File: config.mk
export PLATFORM = ihp-sg13g2
export DESIGN_NAME = sprite_blitter_flat
export DESIGN_NICKNAME = d
export VERILOG_FILES = /design/src/rtl/sprite_blitter_if.sv /design/src/rtl/sprite_blitter.sv /design/src/flat_wrapper.sv
export SDC_FILE = /design/constraint.sdc
export NUM_CORES = 1
export LEC_CHECK = 0
export BUFFER_PORTS_ARGS = -buffer_cell sg13g2_buf_2
export CORE_MARGIN = 30
export CORE_UTILIZATION = 35
export CTS_BUF_LIST = sg13g2_buf_8
export DETAILED_ROUTE_END_ITERATION = 8
export GPL_ROUTABILITY_DRIVEN = 0
export PLACE_DENSITY = 0.53
export SLEW_MARGIN = 20
export SYNTH_ARGS = -nofsm -noshare
export SYNTH_HDL_FRONTEND = slang
export SYNTH_SLANG_ARGS = --single-unit
export TNS_END_PERCENT = 10
File: constraint.sdc
create_clock -name vga_clk -period 2.7 [get_ports vga_clk]
set_clock_uncertainty 0.05 [all_clocks]
set_input_delay 0.27 -clock vga_clk [delete_from_list [all_inputs] [get_ports vga_clk]]
set_output_delay 0.27 -clock vga_clk [all_outputs]
set_load 0.005 [all_outputs]
File: src/rtl/sprite_blitter_if.sv
// Pixel-pipeline bundle shared by the VGA timing source, sprite ROM, palette and colour mixer.
interface sprite_blitter_if #(
  parameter int unsigned ADDR_W  = 10,
  parameter int unsigned IDX_W   = 3,
  parameter int unsigned SCALE_W = 3
);
  localparam int unsigned COORD_W = 10;
  localparam int unsigned CHAN_W  = 4;

  // Raster position from the VGA controller
  logic [COORD_W-1:0] DrawX;
  logic [COORD_W-1:0] DrawY;
  logic               blank;
  logic               frame_start;

  // Per-frame sprite configuration
  logic [COORD_W-1:0] pos_x;
  logic [COORD_W-1:0] pos_y;
  logic [SCALE_W-1:0] scale;
  logic               hflip;
  logic               enable;

  // Sprite ROM and palette
  logic [ADDR_W-1:0]  rom_address;
  logic [IDX_W-1:0]   rom_q;
  logic [IDX_W-1:0]   pal_index;
  logic [CHAN_W-1:0]  pal_red;
  logic [CHAN_W-1:0]  pal_green;
  logic [CHAN_W-1:0]  pal_blue;

  // Sprite colour toward the mixer
  logic [CHAN_W-1:0]  red;
  logic [CHAN_W-1:0]  green;
  logic [CHAN_W-1:0]  blue;
  logic               sprite_hit;

  // Blitter side
  modport slave (
    input  DrawX, DrawY, blank, frame_start,
    input  pos_x, pos_y, scale, hflip, enable,
    input  rom_q, pal_red, pal_green, pal_blue,
    output rom_address, pal_index,
    output red, green, blue, sprite_hit
  );

  // Raster / ROM / palette side
  modport master (
    output DrawX, DrawY, blank, frame_start,
    output pos_x, pos_y, scale, hflip, enable,
    output rom_q, pal_red, pal_green, pal_blue,
    input  rom_address, pal_index,
    input  red, green, blue, sprite_hit
  );
endinterface

File: src/rtl/sprite_blitter.sv
// ROM-backed palette sprite renderer: shadowed per-frame config, integer upscale,
// horizontal flip and transparent index, addressed with incremental counters only.
module sprite_blitter #(
  parameter int unsigned SPR_W      = 44,
  parameter int unsigned SPR_H      = 22,
  parameter int unsigned ADDR_W     = 10,
  parameter int unsigned IDX_W      = 3,
  parameter int unsigned SCALE_W    = 3,
  parameter int unsigned TRANSP_IDX = 0
) (
  input logic            vga_clk,
  input logic            reset,
  sprite_blitter_if.slave bus
);
  localparam int unsigned COORD_W = 10;
  localparam int unsigned BOX_W   = COORD_W + 1;
  localparam int unsigned CHAN_W  = 4;
  localparam int unsigned CX_W    = (SPR_W > 1) ? $clog2(SPR_W) : 1;
  localparam int unsigned RY_W    = (SPR_H > 1) ? $clog2(SPR_H) : 1;

  localparam logic [COORD_W-1:0] H_ACTIVE  = COORD_W'(640);
  localparam logic [COORD_W-1:0] V_ACTIVE  = COORD_W'(480);
  localparam logic [CX_W-1:0]    CX_LAST   = CX_W'(SPR_W - 1);
  localparam logic [RY_W-1:0]    RY_LAST   = RY_W'(SPR_H - 1);
  localparam logic [ADDR_W-1:0]  ROW_STEP  = ADDR_W'(SPR_W);
  localparam logic [SCALE_W-1:0] SCALE_ONE = SCALE_W'(1);
  localparam logic [IDX_W-1:0]   CLEAR_IDX = IDX_W'(TRANSP_IDX);

  // Shadow configuration
  logic [COORD_W-1:0] sh_pos_x, sh_pos_y;
  logic [SCALE_W-1:0] sh_scale;
  logic               sh_hflip, sh_en;

  // Effective configuration for the current cycle
  logic [COORD_W-1:0] cfg_pos_x, cfg_pos_y;
  logic [SCALE_W-1:0] cfg_scale, scale_last;
  logic               cfg_hflip, cfg_en;

  // Box decode
  logic [BOX_W-1:0]   x_end, y_end;
  logic               in_x, in_y, on_screen, in_box;

  // Texel counters: registered, effective (after same-cycle clears) and next
  logic [SCALE_W-1:0] sx_q, sx_cur, sx_d;
  logic [CX_W-1:0]    cx_q, cx_cur, cx_d;
  logic [SCALE_W-1:0] sy_q, sy_cur, sy_d;
  logic [RY_W-1:0]    ry_q, ry_cur, ry_d;
  logic [ADDR_W-1:0]  base_q, base_cur, base_d;
  logic               line_hit_q, line_hit_cur, line_hit_d;
  logic               col_clear, blank_fall;

  // Address and pixel pipeline
  logic [CX_W-1:0]    col;
  logic [ADDR_W-1:0]  rom_addr;
  logic               blank_q;
  logic               hit0, hit_q;
  logic [CHAN_W-1:0]  red_q, green_q, blue_q;
  logic               sprite_hit_q;

  // Latch configuration on frame_start; scale 0 is stored as 1
  always_ff @(posedge vga_clk or posedge reset) begin
    if (reset) begin
      sh_pos_x <= '0;
      sh_pos_y <= '0;
      sh_scale <= SCALE_ONE;
      sh_hflip <= 1'b0;
      sh_en    <= 1'b0;
    end else if (bus.frame_start) begin
      sh_pos_x <= bus.pos_x;
      sh_pos_y <= bus.pos_y;
      sh_scale <= (bus.scale == '0) ? SCALE_ONE : bus.scale;
      sh_hflip <= bus.hflip;
      sh_en    <= bus.enable;
    end
  end

  // New values already govern the frame_start cycle itself
  always_comb begin
    cfg_pos_x = sh_pos_x;
    cfg_pos_y = sh_pos_y;
    cfg_scale = sh_scale;
    cfg_hflip = sh_hflip;
    cfg_en    = sh_en;
    if (bus.frame_start) begin
      cfg_pos_x = bus.pos_x;
      cfg_pos_y = bus.pos_y;
      cfg_scale = (bus.scale == '0) ? SCALE_ONE : bus.scale;
      cfg_hflip = bus.hflip;
      cfg_en    = bus.enable;
    end
    scale_last = cfg_scale - SCALE_ONE;
  end

  // Box test, one bit wider than the raster so far edges cannot wrap
  always_comb begin
    x_end     = BOX_W'({1'b0, cfg_pos_x}) + BOX_W'(SPR_W) * BOX_W'(cfg_scale);
    y_end     = BOX_W'({1'b0, cfg_pos_y}) + BOX_W'(SPR_H) * BOX_W'(cfg_scale);
    in_x      = (bus.DrawX >= cfg_pos_x) && ({1'b0, bus.DrawX} < x_end);
    in_y      = (bus.DrawY >= cfg_pos_y) && ({1'b0, bus.DrawY} < y_end);
    on_screen = (bus.DrawX < H_ACTIVE) && (bus.DrawY < V_ACTIVE);
    in_box    = bus.blank && in_x && in_y && on_screen;
  end

  // Column counters: cleared at the box left edge, stepped on every in-box pixel
  always_comb begin
    col_clear = bus.frame_start || (bus.blank && (bus.DrawX == cfg_pos_x));
    sx_cur    = col_clear ? '0 : sx_q;
    cx_cur    = col_clear ? '0 : cx_q;
    sx_d      = sx_cur;
    cx_d      = cx_cur;
    if (in_box) begin
      if (sx_cur >= scale_last) begin
        sx_d = '0;
        cx_d = (cx_cur == CX_LAST) ? '0 : cx_cur + CX_W'(1);
      end else begin
        sx_d = sx_cur + SCALE_W'(1);
      end
    end
  end

  // Row counters: advance once per drawn line at the end of active video
  always_comb begin
    blank_fall   = blank_q && !bus.blank;
    sy_cur       = bus.frame_start ? '0 : sy_q;
    ry_cur       = bus.frame_start ? '0 : ry_q;
    base_cur     = bus.frame_start ? '0 : base_q;
    line_hit_cur = bus.frame_start ? 1'b0 : line_hit_q;
    sy_d         = sy_cur;
    ry_d         = ry_cur;
    base_d       = base_cur;
    line_hit_d   = line_hit_cur || in_box;
    if (blank_fall && line_hit_cur) begin
      line_hit_d = 1'b0;
      if (sy_cur >= scale_last) begin
        sy_d = '0;
        if (ry_cur != RY_LAST) begin
          ry_d   = ry_cur + RY_W'(1);
          base_d = base_cur + ROW_STEP;
        end
      end else begin
        sy_d = sy_cur + SCALE_W'(1);
      end
    end
  end

  // Counter and blank-history registers
  always_ff @(posedge vga_clk or posedge reset) begin
    if (reset) begin
      sx_q       <= '0;
      cx_q       <= '0;
      sy_q       <= '0;
      ry_q       <= '0;
      base_q     <= '0;
      line_hit_q <= 1'b0;
      blank_q    <= 1'b0;
    end else begin
      sx_q       <= sx_d;
      cx_q       <= cx_d;
      sy_q       <= sy_d;
      ry_q       <= ry_d;
      base_q     <= base_d;
      line_hit_q <= line_hit_d;
      blank_q    <= bus.blank;
    end
  end

  // Texel address: running row base plus (optionally mirrored) column
  always_comb begin
    col      = cfg_hflip ? (CX_LAST - cx_cur) : cx_cur;
    rom_addr = base_cur + ADDR_W'(col);
    hit0     = cfg_en && in_box;
  end

  assign bus.rom_address = rom_addr;
  assign bus.pal_index   = bus.rom_q;

  // Delay the hit flag to line up with ROM data
  always_ff @(posedge vga_clk or posedge reset) begin
    if (reset) begin
      hit_q <= 1'b0;
    end else begin
      hit_q <= hit0;
    end
  end

  // Output stage: opaque texels pass the palette colour, everything else is black
  always_ff @(posedge vga_clk or posedge reset) begin
    if (reset) begin
      red_q        <= '0;
      green_q      <= '0;
      blue_q       <= '0;
      sprite_hit_q <= 1'b0;
    end else if (hit_q && (bus.rom_q != CLEAR_IDX)) begin
      red_q        <= bus.pal_red;
      green_q      <= bus.pal_green;
      blue_q       <= bus.pal_blue;
      sprite_hit_q <= 1'b1;
    end else begin
      red_q        <= '0;
      green_q      <= '0;
      blue_q       <= '0;
      sprite_hit_q <= 1'b0;
    end
  end

  assign bus.red        = red_q;
  assign bus.green      = green_q;
  assign bus.blue       = blue_q;
  assign bus.sprite_hit = sprite_hit_q;
endmodule

File: src/flat_wrapper.sv
// flat-port wrapper written by rule: the top's interface ports become plain ports
module sprite_blitter_flat 
#(
  parameter int unsigned SPR_W      = 44,
  parameter int unsigned SPR_H      = 22,
  parameter int unsigned ADDR_W     = 10,
  parameter int unsigned IDX_W      = 3,
  parameter int unsigned SCALE_W    = 3,
  parameter int unsigned TRANSP_IDX = 0
)
  (vga_clk, reset, bus_DrawX, bus_DrawY, bus_blank, bus_frame_start, bus_pos_x, bus_pos_y, bus_scale, bus_hflip, bus_enable, bus_rom_q, bus_pal_red, bus_pal_green, bus_pal_blue, bus_rom_address, bus_pal_index, bus_red, bus_green, bus_blue, bus_sprite_hit);
  sprite_blitter_if #(.ADDR_W(ADDR_W), .IDX_W(IDX_W), .SCALE_W(SCALE_W)) bus_i ();
  input logic vga_clk;
  input logic reset;
  input wire logic [$bits(bus_i.DrawX)-1:0] bus_DrawX;
  input wire logic [$bits(bus_i.DrawY)-1:0] bus_DrawY;
  input wire logic [$bits(bus_i.blank)-1:0] bus_blank;
  input wire logic [$bits(bus_i.frame_start)-1:0] bus_frame_start;
  input wire logic [$bits(bus_i.pos_x)-1:0] bus_pos_x;
  input wire logic [$bits(bus_i.pos_y)-1:0] bus_pos_y;
  input wire logic [$bits(bus_i.scale)-1:0] bus_scale;
  input wire logic [$bits(bus_i.hflip)-1:0] bus_hflip;
  input wire logic [$bits(bus_i.enable)-1:0] bus_enable;
  input wire logic [$bits(bus_i.rom_q)-1:0] bus_rom_q;
  input wire logic [$bits(bus_i.pal_red)-1:0] bus_pal_red;
  input wire logic [$bits(bus_i.pal_green)-1:0] bus_pal_green;
  input wire logic [$bits(bus_i.pal_blue)-1:0] bus_pal_blue;
  output wire logic [$bits(bus_i.rom_address)-1:0] bus_rom_address;
  output wire logic [$bits(bus_i.pal_index)-1:0] bus_pal_index;
  output wire logic [$bits(bus_i.red)-1:0] bus_red;
  output wire logic [$bits(bus_i.green)-1:0] bus_green;
  output wire logic [$bits(bus_i.blue)-1:0] bus_blue;
  output wire logic [$bits(bus_i.sprite_hit)-1:0] bus_sprite_hit;
  assign bus_i.DrawX = bus_DrawX;
  assign bus_i.DrawY = bus_DrawY;
  assign bus_i.blank = bus_blank;
  assign bus_i.frame_start = bus_frame_start;
  assign bus_i.pos_x = bus_pos_x;
  assign bus_i.pos_y = bus_pos_y;
  assign bus_i.scale = bus_scale;
  assign bus_i.hflip = bus_hflip;
  assign bus_i.enable = bus_enable;
  assign bus_i.rom_q = bus_rom_q;
  assign bus_i.pal_red = bus_pal_red;
  assign bus_i.pal_green = bus_pal_green;
  assign bus_i.pal_blue = bus_pal_blue;
  assign bus_rom_address = bus_i.rom_address;
  assign bus_pal_index = bus_i.pal_index;
  assign bus_red = bus_i.red;
  assign bus_green = bus_i.green;
  assign bus_blue = bus_i.blue;
  assign bus_sprite_hit = bus_i.sprite_hit;
  sprite_blitter #(.SPR_W(SPR_W), .SPR_H(SPR_H), .ADDR_W(ADDR_W), .IDX_W(IDX_W), .SCALE_W(SCALE_W), .TRANSP_IDX(TRANSP_IDX)) u_core (.vga_clk(vga_clk), .reset(reset), .bus(bus_i));
endmodule
* After elaboration in Yosys (flattened, before gate mapping) *
Index checks and enable logic that the tools add are counted.

word-level totals
  bits in registers = 68
  output and inout bits = 26
  logic and storage cells = 87

cells by class
  $add $sub $neg = 10
  multiply operators = 2
  order comparisons = 8
  eq/ne operators = 3
  multiplexer cells = 31
  reduce and logical (&&, ||, !) cells = 16

operator list
  kind                                                                   number
  10-bit two-way mux                                                     6
  6-bit two-way mux                                                      5
  3-bit two-way mux                                                      8
  10-bit by 11-bit < comparator with 1-bit output                        2
  10-bit >= comparator                                                   2
  5-bit two-way mux                                                      4
  4-bit by 3-bit multiplier with 7-bit output, first input constant      2
  4-bit two-way mux                                                      3
  10-bit by 8-bit adder with 11-bit output                               1
  10-bit by 9-bit adder with 11-bit output                               1
  1-bit logical AND                                                      11
  10-bit by 6-bit adder with 10-bit output                               1
  10-bit by 6-bit adder with 10-bit output, second input constant        1
  10-bit == test                                                         1
  10-bit < comparator, second input constant                             1
  10-bit by 9-bit < comparator with 1-bit output, second input constant  1
  3-bit by 1-bit adder with 3-bit output, second input constant          2
  6-bit by 1-bit adder with 6-bit output, second input constant          1
  6-bit == test, second input constant                                   1
  3-bit >= comparator                                                    2
  6-bit subtractor, first input constant                                 1
  5-bit by 1-bit adder with 5-bit output, second input constant          1
  1-bit two-way mux                                                      5
  5-bit inequality test, second input constant                           1
  other kinds (5)                                                        6

* Logic depth before layout (Yosys ltp) *
Gate-level depths: netlist of the first run.

  depth after elaboration = 12
  depth in mapped cells = 19

* Worst setup path after synthesis of the first run *
No wires, ideal clock.

  path kind = input to register
  from = input bus_scale[2]
  to = register u_core.cx_q[4]
  library setup time = 0.127 ns
  arrival = 2.280 ns
  data required time = 2.523 ns
  slack = 0.244 ns
  cell stages on the path = 15
  buffers on the path = 3
  cells stage by stage = buf_4 > or2_1 > a221oi_1 > a22oi_1 > buf_1 > a221oi_1 > nand2_1 > a221oi_1 > xnor2_1 > a22oi_1 > nand4_1 > a221oi_1 > buf_4 > nand4_1 > xor2_1

between the ends
  cells in the longest elaborated chain, start to end = 11
  elaborated cells on any way between the ends = 18

ends and longest elaborated chain
  what                                             RTL line                                    source
  start, declared                                  flat_wrapper.sv:21                          input wire logic [$bits(bus_i.scale)-1:0] bus_scale;
  3-bit zero test                                  sprite_blitter.sv:87                        cfg_scale = (bus.scale == '0) ? SCALE_ONE : bus.scale;
  3-bit two-way mux (*)                            sprite_blitter.sv:87
  3-bit two-way mux (*)                            sprite_blitter.sv:84                        if (bus.frame_start) begin
  4-bit by 3-bit multiplier with 7-bit output      sprite_blitter.sv:96, sprite_blitter.sv:97
  10-bit by 9-bit adder with 11-bit output         sprite_blitter.sv:96                        x_end = BOX_W'({1'b0, cfg_pos_x}) + BOX_W'(SPR_W) * BOX_W'(cfg_scale);
  10-bit by 11-bit < comparator with 1-bit output  sprite_blitter.sv:98                        in_x = (bus.DrawX >= cfg_pos_x) && ({1'b0, bus.DrawX} < x_end);
  1-bit logical AND                                sprite_blitter.sv:98
  1-bit logical AND (3 in a row)                   sprite_blitter.sv:101                       in_box = bus.blank && in_x && in_y && on_screen;
  6-bit two-way mux (*)                            sprite_blitter.sv:111                       if (in_box) begin
  net u_core.cx_d[4]                               sprite_blitter.sv:45                        logic [CX_W-1:0] cx_q, cx_cur, cx_d;
  end signal, assigned                             sprite_blitter.sv:150                       cx_q <= '0;
  end signal, assigned                             sprite_blitter.sv:158                       cx_q <= cx_d;
  end, declared                                    sprite_blitter.sv:45

The timed path passes the listed nets; every way through them passes the cells marked *.

* Worst setup path in the final report of the first run *
  from = input bus_frame_start
  to = output bus_rom_address[5]

between the ends
  cells in the longest elaborated chain, start to end = 8
  elaborated cells on any way between the ends = 10

ends and longest elaborated chain
  what                                          RTL line               source
  start, declared                               flat_wrapper.sv:18     input wire logic [$bits(bus_i.frame_start)-1:0] bus_frame_start;
  10-bit two-way mux (*)                        sprite_blitter.sv:84
  net u_core.cfg_pos_x[5]                       sprite_blitter.sv:35   logic [COORD_W-1:0] cfg_pos_x, cfg_pos_y;
  10-bit == test (*)                            sprite_blitter.sv:106  col_clear = bus.frame_start || (bus.blank && (bus.DrawX == cfg_pos_x));
  1-bit logical AND (*)                         sprite_blitter.sv:106
  1-bit logical OR (*)                          sprite_blitter.sv:106
  6-bit two-way mux (*)                         sprite_blitter.sv:108  cx_cur = col_clear ? '0 : cx_q;
  6-bit subtractor                              sprite_blitter.sv:169  col = cfg_hflip ? (CX_LAST - cx_cur) : cx_cur;
  6-bit two-way mux (*)                         sprite_blitter.sv:169
  10-bit by 6-bit adder with 10-bit output (*)  sprite_blitter.sv:170  rom_addr = base_cur + ADDR_W'(col);
  end, declared                                 flat_wrapper.sv:28     output wire logic [$bits(bus_i.rom_address)-1:0] bus_rom_address;

Marks and branches as above.

==> reports/metrics.yaml, run 1 <==
outcome: "finished with violations"
violations: "fanout limit"
clk_latency_ps: 240
path_class: "in2out"
setup_ws_ps: 11.5
drtAntennaViolNets: 0
finalHoldViolCount: 0
cts_root_buffer: "buf_8"
utilization_pct: 44.3
start_util_pct: 35.9
tap_cells: 0
drt-metal2-wl_um: 13600
path_clk_slew_ps: 30
core_area_um2: 29500
vias: 6268
clock-sinks: 68
placed_area_um2: 12300
nNetsFinal: 1111
post_drt_via_cell_ratio: 5.93
portBuffers: 89
min_period_over_period_pct: 99.6
cp_num_buf_inv: 7
fin_crit_ps: 2690
grt_use_total_pct: 6.53
yosysWarnings: 1
dpl.hpwl_um: 21900
areaGrowthSynthToFinish_pct: 23.2
worst_ep_required_time_ps: 2380
crit_path_max_incr_delay_ps: 260
vdd_drop_max_uv: 12800
die_h_um: 234
drv_fanout: 1
fmax_ghz: 0.372
dr_wl_metal4_um: 613
ios: 90
htree_levels: 4
drtIter0Drc: 264
p_leak_nw: 1070
post-synth-top-area-fraction_pct: 31.5
synth_most_common_cell: "nor2_1"
pre_cts_slack_ps: -201
cts_tree: "done"
startpoint_type: "primary input"
ys.flop_type: "dfrbpq_1"
netlist_instances: 793
avgSynthCellArea_um2: 13.4
grt_overflow: 0
path_cells: "buf_16, buf_8, and2_1, a21oi_2, inv_2, xnor2_1, nand4_1, buf_2, nor3_2, nor2_2, a221oi_1, buf_2, a21o_1, buf_1, a221oi_1, nor4_2, nor3_2, nor3_2, nand4_1, buf_2"
avgRoutedWirePerCell_um: 25.4
rsz0062_at_grt: "true"
ys_top_cells_by_count: "82 x nor2_1, 68 x dfrbpq_1, 64 x o21ai_1"
endpoint_kind: "output pin"
netlist_area_um2: 10600
grt_pass1_wl_um: 41500
routed-wl-metal3_um: 12700
crit_arrival_ps: 2370
worstPathMaxFanout: 6
dr.pass1.iters: 4
rows: 45
slew_viol_final: 0
maxCapViolCount: 0
syn_nets: 857
cts_buffer_depth: 2
slew_headroom_pct: 85.1
cts_buffers: 17
ys_seq_area_share_pct: 31.5
hold_class: "in2reg"
setup_violations: 0
first_global_vias: 6456
synth-seq-cells: 68
critPathSlowestCell: "nor4_2"
hold_ws_ps: 130
stdcell_area_um2: 13100
antenna_found_initial: 0
grt_max_degree: 17
diodes: 0
synth_area_leaders: "dfrbpq_1 31%, xnor2_1 5.9%, nor2_1 5.6%"
top_layer: "Metal4"
worst_path_dominant_cell_family: "simple AND/OR/NAND/NOR gates"
die-width_um: 234
die_area_um2: 54700
wirelength_um: 26900
drive_gt1_share_pct: 17.4
ys_types: 38
p_per_area_nw_per_um2: 222
drc: 0
synth_top_area_cell: "dfrbpq_1"
tightest_slew_ps: 375
## what timing repair did
item,in CTS,in global routing
gates resized for setup,15,9
pin swaps,13,11
endpoints found under the setup margin,5,10
hold buffers,0,0
setup buffers,9,3
## power breakdown
group	switching, mW	internal (mW)	total, mW
registers	0.0122	1.40	1.41
clock network	0.322	0.471	0.794
logic	0.386	0.314	0.700
## layout make-up
type,count,area (um2)
Timing Repair Buffer,301,2610
Sequential cell,68,3330
Multi-Input combinational cell,606,6320
Fill cell,1928,16400
Inverter,53,327
Clock buffer,17,401
Clock inverter,12,65.3
## metrics by stage
stage	total power, mW	TNS (ps)	std cells
2_1_floorplan	1.86	0	793
3_3_place_gp	2.11	-818	1016
3_5_place_dp	2.11	-1080	1016
4_1_cts	2.92	0	1054
5_1_grt	3.04	-954	1057
6_report	2.90	0	1057
## worst reg2reg max path, delay by kind of cell (launching register included)
family | cells | stage delay [ps]
AO/OA/AOI/OAI | 5 | 800
XOR/XNOR | 1 | 120
AND/OR/NAND/NOR | 6 | 610
flip-flops | 1 | 250
buffers and inverters | 4 | 480
## cells in the final DEF, fill, tap and decap left out, drive strengths merged
master    n
nand4    27
a22oi    21
inv      65
nand2b   18
and3      8
and4      9
xor2      9
nor2b    22
nand3b    3
or2      10
nand3    30
or4       4
nor4     14
nor3     27
buf     318
a21oi    52
dfrbpq   68
mux4      1
and2     43
nand2    56
xnor2    43
a221oi   31
a21o      9
or3       6
o21ai    64
mux2     17
nor2     82
## cells by family after synthesis
kind of cell / Yosys count / share of synthesized area [%]
simple gates: 359 / 30.7
buf+inv: 119 / 9.49
compound gates: 177 / 17.9
flops: 68 / 31.5
xor+xnor: 52 / 7.13
mux: 18 / 3.27
## metal layers
metal / track usage (%) / vias to the layer above
Metal1: - / 3336
Metal2: 15.5 / 2850
Metal3: 11.0 / 82
Metal4: 0.0876 / 0
Metal5: 0 / -
## flip-flops by register name (all words and copies together) (netlist names)
signal / count
u_core.sh_scale: 3
u_core.base_q: 10
u_core.sy_q: 3
u_core.sx_q: 3
u_core.ry_q: 5
u_core.bus.blue: 4
u_core.hit_q: 1
u_core.sh_pos_y: 10
u_core.sh_pos_x: 10
u_core.line_hit_q: 1
u_core.sh_hflip: 1
u_core.bus.green: 4
u_core.cx_q: 6
u_core.blank_q: 1
u_core.sh_en: 1
u_core.bus.red: 4
u_core.bus.sprite_hit: 1
## worst paths after layout
kind                                            endpoint  cells after the start  slack (ps)                    startpoint
min reg2reg                  u_core.line_hit_q$_DFF_PP0_                      2         260   u_core.line_hit_q$_DFF_PP0_
max reg2reg                     u_core.cx_q[4]$_DFF_PP0_                     16         270  u_core.sh_scale[2]$_DFF_PP0_
max in group asynchronous   u_core.sh_pos_y[7]$_DFF_PP0_                      5        1560                         reset
min in group asynchronous   u_core.sh_pos_x[4]$_DFF_PP0_                      2         350                         reset
max                                   bus_rom_address[5]                     20          10               bus_frame_start
min                        u_core.bus.green[1]$_DFF_PP0_                      2         130              bus_pal_green[1]
(Power assumes the default switching activity.)
==> run 2, diff against run 1 <==
Settings changed: CORE_ASPECT_RATIO from default to 0.5.
==> reports/metrics.yaml, run 2 (synthesized netlist as in run 1, its figures left out) <==
outcome: "finished with violations"
violations: "fanout limit"
fin_crit_ps: 2630  # -56.8 ps
endpoint_kind: "register"
clk_latency_ps: 230  # about the same
grt_overflow: 0  # unchanged
tns_ps: 0  # unchanged
placed_area_um2: 12300  # -0.12%
path_cells: "buf_16, buf_16, buf_2, and2_1, a21oi_2, buf_1, a221oi_1, a221oi_1, a221oi_1, buf_1, o21ai_1, nand3_1, a221oi_1, nor4_2, a221oi_1, buf_2, nand4_1, xor2_1"
crit_path_max_incr_delay_ps: 240  # -20 ps
rsz0062_at_grt: "true"
slew_headroom_pct: 88.4  # +3.3 points
drtIter0Drc: 307  # +16%
layout_commonest_cell: "buf_1"
grt_pass1_wl_um: 40600  # -2.4%
ios: 90  # unchanged
worstPathMaxFanout: 8  # +2
path_class: "in2reg"
antenna_found_initial: 0  # unchanged
finalHoldViolCount: 0  # unchanged
dp.cells: 1022  # +0.59%
rows: 32  # -29%
cts_buffer_depth: 2  # unchanged
p_leak_nw: 1090  # +1.9%
core_area_um2: 29700  # +0.86%
stdcell_count: 1060  # +0.28%
drv_fanout: 1  # unchanged
grt_max_degree: 17  # unchanged
top_regs: "u_core.base_q (10), u_core.sh_pos_x (10), u_core.sh_pos_y (10)"
vias: 6275  # +0.11%
first_global_vias: 6363  # -1.4%
maxCapViolCount: 0  # unchanged
nNetsFinal: 1114  # +0.27%
start_util_pct: 35.6  # -0.30 points
drtAntennaViolNets: 0  # unchanged
cts_tree: "done"
worst_ep_required_time_ps: 2750  # +370 ps
dr.pass1.iters: 5  # +1
grt_use_total_pct: 6.08  # -0.45 points
die_h_um: 183  # -22%
min_period_over_period_pct: 97.5  # -2.1 points
die-width_um: 306  # +31%
path_common_cell: "a221oi_1"
path_clk_slew_ps: 30  # about the same
clock-sinks: 68  # unchanged
p_per_area_nw_per_um2: 223  # about the same
cts_buffers: 17  # unchanged
htree_levels: 4  # unchanged
areaGrowthSynthToFinish_pct: 22.7
stdcell_area_um2: 13000  # -0.45%
startpoint_type: "primary input"
final_cell_mix: "187 x buf_1, 111 x buf_2, 80 x nor2_1"
slew_viol_final: 0  # unchanged
dpl.hpwl_um: 21500  # -1.9%
hold_class: "in2reg"
hold_ws_ps: 138  # +8.79 ps
critPathSlowestCell: "a221oi_1"
drive_gt1_share_pct: 16.2  # -1.2 points
avgRoutedWirePerCell_um: 24.7  # -2.9%
post_drt_via_cell_ratio: 5.92  # -0.17%
die_area_um2: 56000  # +2.3%
tightest_slew_ps: 291  # -84.0 ps
fmax_ghz: 0.380  # +2.2%
tap_cells: 0  # unchanged
rrSetupSlack_ps: 160  # -110 ps
portBuffers: 89  # unchanged
setup_violations: 0  # unchanged
crit_arrival_ps: 2690  # +320 ps
diodes: 0  # unchanged
vdd_drop_max_uv: 3520  # -73%
drc: 0  # unchanged
utilization_pct: 43.7  # -0.57 points
wirelength_um: 26200  # -2.6%
cts_root_buffer: "buf_8"
## run 2: cell types whose count changed in the layout (fill, tap and decap cells not counted), sizes merged
cell,delta
buf,+3
## run 2: routing by layer
metal	up-vias	global-route usage (%)	routed length (um)
Metal1	3344	-	-
Metal3	125	9.54	11000
Metal5	-	0	0
Metal2	2806	15.4	14600
Metal4	0	0	610
## run 2: final cells by class
cell class | instances | area [um2]
Inverter | 53 | 318
Timing Repair Buffer | 304 | 2540
Clock buffer | 17 | 401
Fill cell | 1943 | 16700
Multi-Input combinational cell | 606 | 6340
Clock inverter | 12 | 65.3
Sequential cell | 68 | 3330
## run 2: critical path, delay by kind of cell
kind                   cells  cell delay, ps
AND/OR/NAND/NOR            4             470
XOR/XNOR                   1             120
AO/OA/AOI/OAI              7            1140
buffers and inverters      6             680
## run 2: timing repair
action,4_1_cts,5_1_grt
pin swaps,1,16
endpoints found under the setup margin,5,14
hold buffers,0,0
gates resized for setup,0,19
setup buffers,1,8
## run 2: final timing paths
kind                                                    from                      endpoint  cells past startpoint
worst max-delay path                         bus_frame_start      u_core.cx_q[4]$_DFF_PP0_                     18
worst min-delay path                          bus_pal_red[2]   u_core.bus.red[2]$_DFF_PP0_                      2
worst max register to register  u_core.sh_scale[0]$_DFF_PP1_      u_core.cx_q[4]$_DFF_PP0_                     17
worst min register to register   u_core.line_hit_q$_DFF_PP0_   u_core.line_hit_q$_DFF_PP0_                      2
max in group asynchronous                              reset  u_core.sh_pos_x[3]$_DFF_PP0_                      5
min in group asynchronous                              reset        u_core.sh_en$_DFF_PP0_                      2
## run 2: through the flow
stage | setup slack [ps] | power, mW
finish | 68.2 | 2.89
global placement | -71.2 | 2.08
CTS | 1.03 | 2.90
detailed placement | -173 | 2.09
floorplan | 244 | 1.86
global route | -92.1 | 3.02
## run 2: where the power goes
| group | switching, mW | internal, mW |
|---|---|---|
| sequential | 0.0134 | 1.40 |
| combinational | 0.381 | 0.302 |
| clock | 0.326 | 0.471 |
| total | 0.721 | 2.17 |
==> run 3, diff against run 2 <==
Settings changed: REMOVE_ABC_BUFFERS from default to 1.
==> reports/metrics.yaml, run 3 (synthesized netlist as in run 1, its figures left out) <==
stdcell_area_um2: 12800  # -1.6%
switching_share_pct: 25.0  # +0.13 points
areaGrowthSynthToFinish_pct: 20.7
path_class: "in2out"
wirelength_um: 26200  # -0.11%
hold_class: "in2reg"
diodes: 0  # unchanged
slew_headroom_pct: 85.9  # -2.5 points
drtIter0Drc: 345  # +12%
slew_viol_final: 0  # unchanged
first_global_vias: 6211  # -2.4%
layout_commonest_cell: "buf_1"
dpl.hpwl_um: 21400  # -0.67%
dp.cells: 991  # -3.0%
worstPathMaxFanout: 6  # -2
drt-metal2-wl_um: 14700  # +0.69%
die_h_um: 183  # unchanged
startpoint_type: "primary input"
rsz0062_at_grt: "true"
crit_arrival_ps: 2330  # -360 ps
drc: 0  # unchanged
dr.pass1.iters: 4  # -1
setup_violations: 0  # unchanged
power.switching_mw: 0.724  # +0.38%
pwr-share-comb_pct: 23.3  # -0.3 points
cts_hold_buf: 0  # unchanged
cts_root_buffer: "buf_8"
dr_wl_metal4_um: 703  # +15%
worst_ep_required_time_ps: 2380  # -370 ps
p_per_area_nw_per_um2: 226  # +1.5%
rows: 32  # unchanged
nNetsFinal: 1081  # -3.0%
htree_levels: 4  # unchanged
avgRoutedWirePerCell_um: 25.5  # +3.1%
tap_cells: 0  # unchanged
nFillCells: 1887  # -2.9%
die_area_um2: 56000  # unchanged
tightest_slew_ps: 354  # +63.0 ps
cellInternalPower_mw: 2.16  # -0.32%
die-width_um: 306  # unchanged
drtAntennaViolNets: 0  # unchanged
p_seq_share_pct: 48.8  # about the same
finalHoldViolCount: 0  # unchanged
maxCapViolCount: 0  # unchanged
top_regs: "u_core.base_q (10), u_core.sh_pos_x (10), u_core.sh_pos_y (10)"
start_util_pct: 35.6  # unchanged
endpoint_kind: "output pin"
outcome: "finished with violations"
vdd_drop_max_uv: 6890  # +96%
portBuffers: 89  # unchanged
cts_buffer_depth: 2  # unchanged
routed-wl-metal3_um: 10800  # -2.3%
vias: 6113  # -2.6%
cts_buffers: 17  # unchanged
clk_latency_ps: 230  # about the same
post_drt_via_cell_ratio: 5.95  # +0.55%
ios: 90  # unchanged
cts_tree: "done"
drv_fanout: 1  # unchanged
final_cell_mix: "157 x buf_1, 107 x buf_2, 80 x nor2_1"
fin_crit_ps: 2650  # +21.4 ps
clkPwrFrac_pct: 27.9  # +0.3 points
min_period_over_period_pct: 98.3  # +0.79 points
clock-sinks: 68  # unchanged
p_leak_nw: 1110  # +2.1%
grt_use_total_pct: 6.12  # +0.042 points
grt_overflow: 0  # unchanged
path_clk_slew_ps: 30  # about the same
drive_gt1_share_pct: 16.8  # +0.62 points
fmax_ghz: 0.377  # -0.81%
placed_area_um2: 12100  # -1.9%
core_area_um2: 29700  # unchanged
grt_pass1_wl_um: 40800  # +0.57%
violations: "fanout limit"
antenna_found_initial: 0  # unchanged
grt_max_degree: 17  # unchanged
stdcell_count: 1027  # -3.1%
[run 3: cell count changes in the layout (fill, tap and decap cells not counted), moves of 2 or more]
cell | previous run | this run
buf_1 | 187 | 157
buf_2 | 111 | 107
a21oi_1 | 40 | 38
a21oi_2 | 12 | 14
dfrbpq_1 | 68 | 66
dfrbpq_2 | 0 | 2
[run 3: final cells by class]
| cell class | instances | area, um2 | area share (%) |
|---|---|---|---|
| clock buffer | 17 | 401 | 3.14 |
| clock inverter | 12 | 65.3 | 0.511 |
| inverter | 53 | 327 | 2.55 |
| multi-input combinational | 606 | 6350 | 49.7 |
| sequential | 68 | 3330 | 26.1 |
| timing repair buffer | 271 | 2310 | 18.1 |
[run 3: worst paths after layout]
| check | slack, ps | cells after the start | start | endpoint |
|---|---|---|---|---|
| hold / removal | 140 | 2 | bus_pal_red[3] | u_core.bus.red[3]$_DFF_PP0_ |
| setup reg to reg | 150 | 14 | u_core.sh_scale[2]$_DFF_PP0_ | u_core.sx_q[2]$_DFF_PP0_ |
| max in group asynchronous | 1740 | 4 | reset | u_core.sh_scale[2]$_DFF_PP0_ |
| min in group asynchronous | 290 | 2 | reset | u_core.ry_q[1]$_DFF_PP0_ |
| hold reg to reg | 260 | 2 | u_core.line_hit_q$_DFF_PP0_ | u_core.line_hit_q$_DFF_PP0_ |
| setup / recovery | 50 | 18 | bus_frame_start | bus_rom_address[5] |
[run 3: stage by stage]
| step | setup slack [ps] | setup TNS, ps | hold WS [ps] | util [%] | power (mW) |
|---|---|---|---|---|---|
| after floorplan | -108 | -390 | 233 | - | 1.81 |
| after global placement | -134 | -1060 | 248 | 40.7 | 2.07 |
| after detailed placement | -155 | -1340 | 254 | 40.7 | 2.08 |
| after CTS | -57.0 | -84.9 | 111 | 42.3 | 2.90 |
| after global routing | -115 | -362 | 104 | 43.0 | 3.03 |
| final | 46.8 | 0 | 138 | 43.0 | 2.89 |
[run 3: power groups by stage]
stage,clock [mW],sequential [mW],combinational (mW)
global route,0.867,1.41,0.748
CTS,0.824,1.41,0.662
finish,0.805,1.41,0.674
global placement,0,1.42,0.651
floorplan,0,1.42,0.392
detailed placement,0,1.42,0.660
[run 3: layer usage]
metal	share of wire, %	track usage [%]
Metal2	56	16.0
Metal3	41	9.24
Metal4	2.7	0.00767
Metal5	0.096	0
[run 3: critical path, cell delays in order]
cell,delay (ps)
buf_16,60
buf_8,70
mux2_1,160
xnor2_1,110
nand4_1,140
buf_2,120
nor3_2,180
nor2_2,70
buf_1,130
and4_1,140
nor3_2,100
a221oi_1,110
nor4_2,210
buf_2,130
nor3_2,40
nor3_2,80
nand4_1,100
buf_2,100
[run 3: timing repair]
action                     4_1_cts  5_1_grt
pin swaps                        1       18
resized for setup                1       23
setup buffers                    1        6
setup endpoints to repair        5       15
